<file path="config.mk">
export PLATFORM = asap7
export DESIGN_NAME = gray_tick_counter_bank
export DESIGN_NICKNAME = d
export VERILOG_FILES = /design/src/rtl/gray_tick_pkg.sv /design/src/rtl/gray_chan_counter.sv /design/src/rtl/gray_tick_counter_bank.sv
export SDC_FILE = /design/constraint.sdc
export NUM_CORES = 1
export LEC_CHECK = 0
export BUFFER_PORTS_ARGS = -buffer_cell BUFx2_ASAP7_75t_R
export CAP_MARGIN = 20
export CORE_MARGIN = 1
export CORE_UTILIZATION = 53
export CORNER = BC
export CTS_CLUSTER_DIAMETER = 8
export DETAILED_ROUTE_END_ITERATION = 16
export PLACE_DENSITY_LB_ADDON = 0.08
export SLEW_MARGIN = 20
export SYNTH_ARGS = -nofsm -noshare
export SYNTH_HDL_FRONTEND = slang
export SYNTH_SLANG_ARGS = --single-unit
</file>
<file path="constraint.sdc">
# times in ps, capacitances in fF
create_clock -name clk1 -period 180 [get_ports clk1]
set_input_delay 36 -clock clk1 [delete_from_list [all_inputs] [get_ports clk1]]
set_output_delay 36 -clock clk1 [all_outputs]
set_load 3 [all_outputs]
</file>
<file path="src/rtl/gray_tick_pkg.sv">
// Shared helpers for the Gray tick counter bank: code conversions and the
// prescaler width calculation.
package gray_tick_pkg;

  localparam int MAX_W = 32;

  // Prescaler needs at least one bit even when DIV is 1.
  function automatic int pre_width(input int div);
    return (div <= 1) ? 1 : $clog2(div);
  endfunction

  // Callers zero-extend narrower values and cast the result back to their width.
  function automatic logic [MAX_W-1:0] bin2gray(input logic [MAX_W-1:0] b);
    return b ^ (b >> 1);
  endfunction

  function automatic logic [MAX_W-1:0] gray2bin(input logic [MAX_W-1:0] g);
    logic [MAX_W-1:0] b;
    b[MAX_W-1] = g[MAX_W-1];
    for (int i = MAX_W - 2; i >= 0; i--) begin
      b[i] = b[i+1] ^ g[i];
    end
    return b;
  endfunction

endpackage

</file>
<file path="src/rtl/gray_chan_counter.sv">
// One counter channel: binary and Gray registers updated together, with
// clear-over-increment priority and optional saturation at the top value.
module gray_chan_counter
  import gray_tick_pkg::*;
#(
  parameter int WIDTH    = 4,
  parameter bit SATURATE = 1'b0
) (
  input  logic             clk1,
  input  logic             reset,
  input  logic             tick,
  input  logic             en,
  input  logic             clr,
  output logic [WIDTH-1:0] count_bin,
  output logic [WIDTH-1:0] count_gray,
  output logic             wrap,
  output logic             at_max
);

  localparam logic [WIDTH-1:0] CNT_MAX = '1;

  logic [WIDTH-1:0] nb;
  logic             wrap_next;

  always_comb begin
    nb        = count_bin;
    wrap_next = 1'b0;
    if (clr) begin
      nb = '0;
    end else if (tick && en) begin
      if (count_bin == CNT_MAX) begin
        if (!SATURATE) begin
          nb        = '0;
          wrap_next = 1'b1;
        end
      end else begin
        nb = count_bin + WIDTH'(1);
      end
    end
  end

  // Gray is derived from the next binary value so both buses always agree.
  always_ff @(posedge clk1 or posedge reset) begin
    if (reset) begin
      count_bin  <= '0;
      count_gray <= '0;
      wrap       <= 1'b0;
      at_max     <= 1'b0;
    end else begin
      count_bin  <= nb;
      count_gray <= WIDTH'(bin2gray(MAX_W'(nb)));
      wrap       <= wrap_next;
      at_max     <= (nb == CNT_MAX);
    end
  end

endmodule

</file>
<file path="src/rtl/gray_tick_counter_bank.sv">
// Bank of CHANNELS counters sharing one prescaler; each publishes a registered
// Gray value that a slower clock domain may synchronise safely.
module gray_tick_counter_bank
  import gray_tick_pkg::*;
#(
  parameter int WIDTH    = 4,
  parameter int DIV      = 3,
  parameter int CHANNELS = 2,
  parameter int SATURATE = 0
) (
  input  logic                      clk1,
  input  logic                      reset,
  input  logic [CHANNELS-1:0]       en,
  input  logic [CHANNELS-1:0]       clr,
  output logic                      tick,
  output logic [CHANNELS*WIDTH-1:0] count_bin,
  output logic [CHANNELS*WIDTH-1:0] count_gray,
  output logic [CHANNELS-1:0]       wrap,
  output logic [CHANNELS-1:0]       at_max
);

  localparam int               PRE_W    = pre_width(DIV);
  localparam logic [PRE_W-1:0] PRE_LAST = PRE_W'(DIV - 1);

  logic [PRE_W-1:0] pre;

  always_ff @(posedge clk1 or posedge reset) begin
    if (reset) begin
      pre <= '0;
    end else if (pre == PRE_LAST) begin
      pre <= '0;
    end else begin
      pre <= pre + PRE_W'(1);
    end
  end

  // Decoded from the register, so with DIV=1 tick is high even during reset.
  assign tick = (pre == PRE_LAST);

  for (genvar i = 0; i < CHANNELS; i++) begin : g_chan
    gray_chan_counter #(
      .WIDTH    (WIDTH),
      .SATURATE (SATURATE != 0)
    ) u_chan (
      .clk1       (clk1),
      .reset      (reset),
      .tick       (tick),
      .en         (en[i]),
      .clr        (clr[i]),
      .count_bin  (count_bin[i*WIDTH +: WIDTH]),
      .count_gray (count_gray[i*WIDTH +: WIDTH]),
      .wrap       (wrap[i]),
      .at_max     (at_max[i])
    );
  end

endmodule
</file>
==> results of run 1 <==
power groups by stage:
stage	logic (W)	registers, W	clock network [W]
finish	0.0000244	0.0000999	0.0000699
global route	0.0000260	0.000100	0.0000765
CTS	0.0000245	0.0000999	0.0000708
detailed placement	0.0000244	0.000103	0
global placement	0.0000243	0.000103	0
floorplan	0.0000174	0.000103	0
layout make-up:
class	instances	share of cell area
tap	38	0.0583
sequential	20	0.399
tie	20	0.0460
inverter	24	0.0576
timing repair buffer	32	0.127
clock buffer	3	0.0115
multi-input combinational	53	0.300
metal layers:
layer | vias up | track usage | wire [um]
M7 | - | 0 | 0
M6 | 0 | 0 | 0
M3 | 72 | 0.118 | 113
M1 | 393 | - | -
M4 | 24 | 0.0211 | 28
M2 | 519 | 0.126 | 69
M5 | 0 | 0.0241 | 16
logic make-up (layout without fill, tap and decap cells):
logic type | after synthesis | in the layout | synth area share
buffers and inverters | 31 | 59 | 0.108
xor gates and xnor gates | 4 | 4 | 0.0449
DFF | 20 | 20 | 0.507
and+or+nand+nor | 37 | 37 | 0.237
other | 1 | 20 | 0.00293
AOI/OAI and AO/OA | 12 | 12 | 0.0995
synthesized netlist by cell type:
cell type,count
AOI21x1,4
OR2x2,2
NAND2x1,4
XNOR2x2,2
BUFx2,6
XNOR2x1,2
BUFx3,1
OR3x4,1
INVx1,21
AND2x4,2
OA31x2,2
OA21x2,4
NOR2x1,7
OR4x1,2
OR3x1,1
DFFASRHQNx1,20
AO21x1,2
INVx2,3
AND3x1,8
AND2x2,6
OR5x1,4
TIEHIx1,1
registers in the layout (all words and copies together), names as in the netlist:
| name | count |
|---|---|
| g_chan.u_chan.count_bin | 8 |
| g_chan.u_chan.count_gray | 6 |
| g_chan.u_chan.wrap | 2 |
| g_chan.u_chan.at_max | 2 |
| pre | 2 |
how the worst min path moves through the flow:
stage	cells after the start	startpoint	to
finish	2	clr[1]	g_chan[1].u_chan.count_bin[0]
global route	2	clr[1]	g_chan[1].u_chan.count_bin[0]
CTS	2	clr[1]	g_chan[1].u_chan.count_bin[0]
detailed placement	2	clr[1]	g_chan[1].u_chan.count_bin[0]
global placement	2	clr[1]	g_chan[1].u_chan.count_bin[0]
floorplan	1	clr[0]	g_chan[0].u_chan.count_bin[0]
stage by stage:
| step | power [W] | util | cells | hold WS [ps] |
|---|---|---|---|---|
| CTS | 0.000195 | 0.704 | 189 | 9.25 |
| global route | 0.000203 | 0.707 | 190 | 7.19 |
| global placement | 0.000127 | 0.692 | 185 | 47.2 |
| finish | 0.000194 | 0.707 | 190 | 9.03 |
| detailed placement | 0.000128 | 0.692 | 185 | 47.5 |
| floorplan | 0.000120 | - | 124 | 31.7 |
what timing repair did:
| item | 4_1_cts | 5_1_grt |
|---|---|---|
| hold endpoints to repair | 0 | 0 |
| pin swaps | 0 | 0 |
| setup endpoints to repair | 1 | 1 |
| setup buffers | 1 | 1 |
| cloned | 0 | 0 |
==> out/results.tsv, run 1 <==
stage	metric	value	unit
run_status	outcome	finished clean	
sta	Final Hold Vio Count	0	
power	Logic pwr share	0.126	
synth	Yosys top cell by area	DFFASRHQNx1	
setup_path	Crit-path slowest cell	DFFASRHQNx1	
cts	H-Tree Depth	1	
setup_path	type of the worst setup path	reg2out	
setup_path	critical path launch point type	register	
layout	share of cells above drive strength 1	0.375	
setup_path	Critical Path Sink Type	output port	
place	Placement Cell Area	18.6	sq um
place	DP HPWL	190	um
layout	FILL cells	160	
cts	clock sink total	20	
power	switching share of power	0.334	
route	post-route antenna net violation count	0	
die	Die Ht	7.31	um
sta	Slew Limit Fails	0	
sta	relative slew slack	0.633	
place	post-place setup slack	25.3	ps
setup_path	FF-to-FF End	g_chan[0].u_chan.count_gray[2]	
worst_hold_path	Hold WC Path Type	in2reg	
layout	n_diodes	0	
setup_path	crit path max fanout	4	
setup_path	CP max stage delay	48	ps
grt	vias in the first global route	979	
die	effective utilization at floorplan	0.556	
power	Peak VDD IR	5850	uV
grt	GRT Resource Usage Total	0.0588	
grt	gr ovfl total	0	
setup_path	CP Depth	3	
route	vias post-DR	1008	
route	First DRT Iteration DRCs	4	
power	Leak	9.35	nW
setup_path	Cell Chain, Critical Path	BUFx3, INVx1, BUFx2	
synth	post-synth top area share	0.507	
place	Port-buffer cells	26	
layout	Design Area, Final	19.0	sq um
synth	Yosys warning count	1	
cts	CTS tree	built	
die	die width	7.31	um
layout	layout net count	160	
sta	Final setup violation count	0	
synth	Avg Cell Area, Syn	0.142	sq um
setup_path	worst path bufs/invs	3	
sta	worst slew pin tran	117	ps
sta	worst setup margin	13.5	ps
layout	commonest non-fill, non-tap cell in the layout	BUFx2	
setup_path	beginning of the critical path	g_chan[1].u_chan.count_bin[1]	
power	P_int	0.000129	W
cts	clock latency on the worst-skew pair	33	ps
cts	total CTS buffers	3	
die	core area	26.9	sq um
power	Power Density	10200	nW/um^2
route	Vias/cell	5.31	
sta	fmax	6010	MHz
cts	CTS-repair resized insts	0	
power	net load switching power	0.0000649	W
cts	CTS Hold Bufs	0	
die	die area	53.4	sq um
synth	synthesized instance count	105	
setup_path	Reg2Reg Depth	5	
setup_path	CP endpoint	count_bin[5]	
die	num ports	27	
cts	Bufs on Longest Clock Path	2	
synth	sequential area share after synthesis	0.507	
sta	Period Utilization, post-route	0.925	
place	gpl congestion	0.492	
route	# DRC	0	
setup_path	Critical Path RT	144	ps
synth	Area contributors post-synth	DFFASRHQNx1 51%, INVx1 6.1%, AND3x1 4.7%, NOR2x1 4.1%, AND2x2 3.5%	
die	# rows	19	
layout	register area	7.58	sq um
power	sequential power share	0.514	
cts	Worst-path clk slew	23	ps
sta	Tmin final	166	ps
route	Detailed Routing Iterations Pass 1	2	
setup_path	R2R Path Start	pre[0]	
grt	pin count of the biggest net entering global routing	21	
sta	Setup TNS Final	0	ps
route	Avg WL per Cell	1.19	um
synth	Yosys reg bits	20	
layout	Area Overhead vs Synth	27.1	%
route	Post-Route WL	226	um
synth	mapped cell area	14.9	sq um
grt	first-pass GRT wire length	405	um
setup_path	Top delay family on crit path	buffers and inverters	
power	Clock Power Share	0.360	
setup_path	worst reg-to-reg setup slack	24	ps
cts	Root Buffer Master	BUFx2	
run	Max Cap Violations	0	
sta	RSZ-0062 raised after global routing	false	
layout	multi-input logic area	5.70	sq um
synth	count of different cell masters after synthesis	22	
layout	commonest non-fill, non-tap cells in the layout	29 x BUFx2, 21 x INVx1, 20 x DFFASRHQNx1, 20 x TIEHIx1, 8 x AND3x1	
sta	Setup Skew	2.36	ps
setup_path	Arr. time, crit path	130	ps
(Power assumes the default switching activity.)
==> run 2: changes to the inputs <==
--- a/config.mk
+++ b/config.mk
@@ -5,10 +5,11 @@
 export SDC_FILE = /design/constraint.sdc
 export NUM_CORES = 1
 export LEC_CHECK = 0
+export ABC_AREA = 1
 export BUFFER_PORTS_ARGS = -buffer_cell BUFx2_ASAP7_75t_R
 export CAP_MARGIN = 20
 export CORE_MARGIN = 1
-export CORE_UTILIZATION = 53
+export CORE_UTILIZATION = 54
 export CORNER = BC
 export CTS_CLUSTER_DIAMETER = 8
 export DETAILED_ROUTE_END_ITERATION = 16
==> run 2 against run 1 <==
  * Clock-buffer cell count stayed put
  * Non-clock buffer count is 4 lower
  * Final area is 5.1% higher
  * Clock power is 3.6% lower
  * Sequential power hardly changed
  * Utilization is 1.4 points higher
  * Critical endpoint is now count_bin[3]
==> out/results.tsv, run 2 <==
stage	metric	value	unit
die	# rows	19	
synth	synthesized instance count	110	
die	num ports	27	
grt	GRT Resource Usage Total	0.0557	
sta	relative slew slack	0.641	
run	Max Cap Violations	0	
cts	total CTS buffers	3	
setup_path	type of the worst setup path	reg2out	
worst_hold_path	HP Start	clr[1]	
sta	Slew Limit Fails	0	
setup_path	Critical Path RT	144	ps
setup_path	Arr. time, crit path	134	ps
sta	Final setup violation count	0	
route	Post-Route WL	231	um
cts	clock sink total	20	
synth	commonest cells in the netlist	23 x INVx1, 20 x DFFASRHQNx1, 8 x AOI21x1, 8 x OAI21x1, 6 x BUFx2	
die	core area	27.7	sq um
power	P_int	0.000128	W
setup_path	crit path max fanout	5	
grt	vias in the first global route	948	
die	die width	7.47	um
worst_hold_path	Hold WC Path Type	in2reg	
place	Port-buffer cells	26	
power	Peak VDD IR	6080	uV
sta	worst slew pin tran	115	ps
synth	Yosys top cell by area	DFFASRHQNx1	
layout	biggest regs	g_chan.u_chan.count_bin x8, g_chan.u_chan.count_gray x6	
power	Logic pwr share	0.127	
route	vias post-DR	983	
route	post-route antenna net violation count	0	
worst_hold_path	Hold Path End	g_chan[1].u_chan.count_bin[0]	
grt	first-pass GRT wire length	415	um
layout	Area Overhead vs Synth	23.4	%
cts	CTS-repair resized insts	0	
route	First DRT Iteration DRCs	39	
setup_path	critical path launch point type	register	
sta	Setup TNS Final	0	ps
cts	CTS tree	built	
power	sequential power share	0.521	
sta	Setup Skew	2.08	ps
synth	Yosys reg bits	20	
cts	Bufs on Longest Clock Path	2	
die	die area	55.9	sq um
synth	main flop type after synthesis	DFFASRHQNx1	
sta	fmax	5880	MHz
synth	Area contributors post-synth	DFFASRHQNx1 47%, INVx1 6.2%, AOI21x1 5.8%, OAI21x1 5.8%, XOR2x1 4.3%	
layout	Final Util	0.721	
power	post-layout total power	0.000192	W
cts	Worst-path clk slew	22	ps
cts	Root Buffer Master	BUFx2	
synth	sequential area share after synthesis	0.468	
layout	FILL cells	139	
layout	Reg with most FFs	g_chan.u_chan.count_bin	
synth	Synth async-reset ratio	1.00	
place	DP HPWL	200	um
grt	pin count of the biggest net entering global routing	21	
cts	H-Tree Depth	1	
worst_hold_path	cell count of the worst hold path	3	
synth	top-count cell post-synth	INVx1	
power	net load switching power	0.0000634	W
route	# DRC	0	
cts	CTS Hold Bufs	0	
cts	Post-CTS Setup Bufs	0	
die	effective utilization at floorplan	0.584	
run_status	outcome	finished clean	
power	Clock Power Share	0.352	
layout	n_diodes	0	
sta	RSZ-0062 raised after global routing	false	
grt	gr ovfl total	0	
synth	count of different cell masters after synthesis	22	
synth	mapped cell area	16.2	sq um
setup_path	R2R Path Start	pre[1]	
power	Power Density	9590	nW/um^2
sta	Final Hold Vio Count	0	
power	Leak	9.35	nW
route	Detailed Routing Iterations Pass 1	2	
layout	commonest non-fill, non-tap cell in the layout	BUFx2	
route	Vias/cell	5.12	
sta	Hold Slack	23.3	ps
cts	clock latency on the worst-skew pair	32	ps
layout	layout net count	162	
synth	Yosys warning count	1	
layout	commonest non-fill, non-tap cells in the layout	29 x BUFx2, 23 x INVx1, 20 x DFFASRHQNx1, 20 x TIEHIx1	
synth	Avg Cell Area, Syn	0.147	sq um
sta	Tmin final	170	ps
setup_path	FF-to-FF End	g_chan[0].u_chan.count_gray[1]	
power	switching share of power	0.331	
route	Avg WL per Cell	1.20	um
setup_path	Critical Path Sink Type	output port	
sta	Period Utilization, post-route	0.945	
die	Die Ht	7.47	um
setup_path	worst reg-to-reg setup slack	13	ps
layout	share of cells above drive strength 1	0.331	
synth	post-synth top area share	0.468	
setup_path	Reg2Reg Depth	6	
layout	number of flip-flops in the largest register	8	
place	gpl congestion	0.512	
[run 2: cell types whose count changed after synthesis, moves of 4 or more]
cell	previous run	this run
NAND3x1	0	4
NOR2x1	7	2
OR5x1	4	0
OAI21x1	0	8
AOI21x1	4	8
NAND2x2	0	4
OA21x2	4	0
XOR2x1	0	4
AND3x1	8	0
[run 2: worst max path at each step]
| stage | start | endpoint | cells after the start |
|---|---|---|---|
| floorplan | pre[0] | g_chan[1].u_chan.count_gray[1] | 6 |
| CTS | g_chan[0].u_chan.count_bin[3] | count_bin[3] | 2 |
| detailed placement | pre[0] | g_chan[1].u_chan.count_gray[1] | 6 |
| global route | g_chan[0].u_chan.count_bin[3] | count_bin[3] | 2 |
| finish | g_chan[0].u_chan.count_bin[3] | count_bin[3] | 2 |
| global placement | pre[0] | g_chan[1].u_chan.count_gray[2] | 6 |
[run 2: cell type report]
type	count	area, sq um	share of cell area
timing repair buffer	28	2.07	0.104
clock buffer	3	0.219	0.0109
multi-input combinational	53	6.68	0.334
tie	20	0.875	0.0438
inverter	30	1.44	0.0723
tap	38	1.11	0.0555
sequential	20	7.58	0.380
[run 2: kinds of logic (layout without fill, tap and decap cells)]
kind of cell / after synthesis / in the layout / synth area share
buffers and inverters: 36 / 61 / 0.116
and+or+nand+nor: 29 / 29 / 0.222
DFF: 20 / 20 / 0.468
AOI/OAI and AO/OA: 18 / 18 / 0.126
xor gates and xnor gates: 6 / 6 / 0.0649
other: 1 / 20 / 0.00270
[run 2: routing by layer]
metal	up-vias	wire length, um	GRT usage
M2	508	80	0.132
M7	-	0	0
M1	390	-	-
M3	69	115	0.108
M4	16	27	0.0159
M5	0	8	0.0163
M6	0	0	0
[run 2: metrics by stage]
step           area [sq um]  worst slack [ps]  instances
2_1_floorplan          17.0              20.3        129
3_3_place_gp           19.8              19.4        189
3_5_place_dp           19.8              15.7        189
4_1_cts                20.0              9.90        192
5_1_grt                20.0              5.33        192
6_report               20.0              9.93        192
[run 2: power groups by stage]
stage           Clock, W  Combinational [W]  Sequential, W
2_1_floorplan          0          0.0000157       0.000103
3_3_place_gp           0          0.0000243       0.000103
3_5_place_dp           0          0.0000243       0.000103
4_1_cts        0.0000696          0.0000243      0.0000997
5_1_grt        0.0000745          0.0000256      0.0000997
6_report       0.0000674          0.0000244      0.0000997
[run 2: critical path, stage by stage, from the launching register on]
cell	delay (ps)
DFFASRHQNx1	55
INVx1	24
BUFx2	22
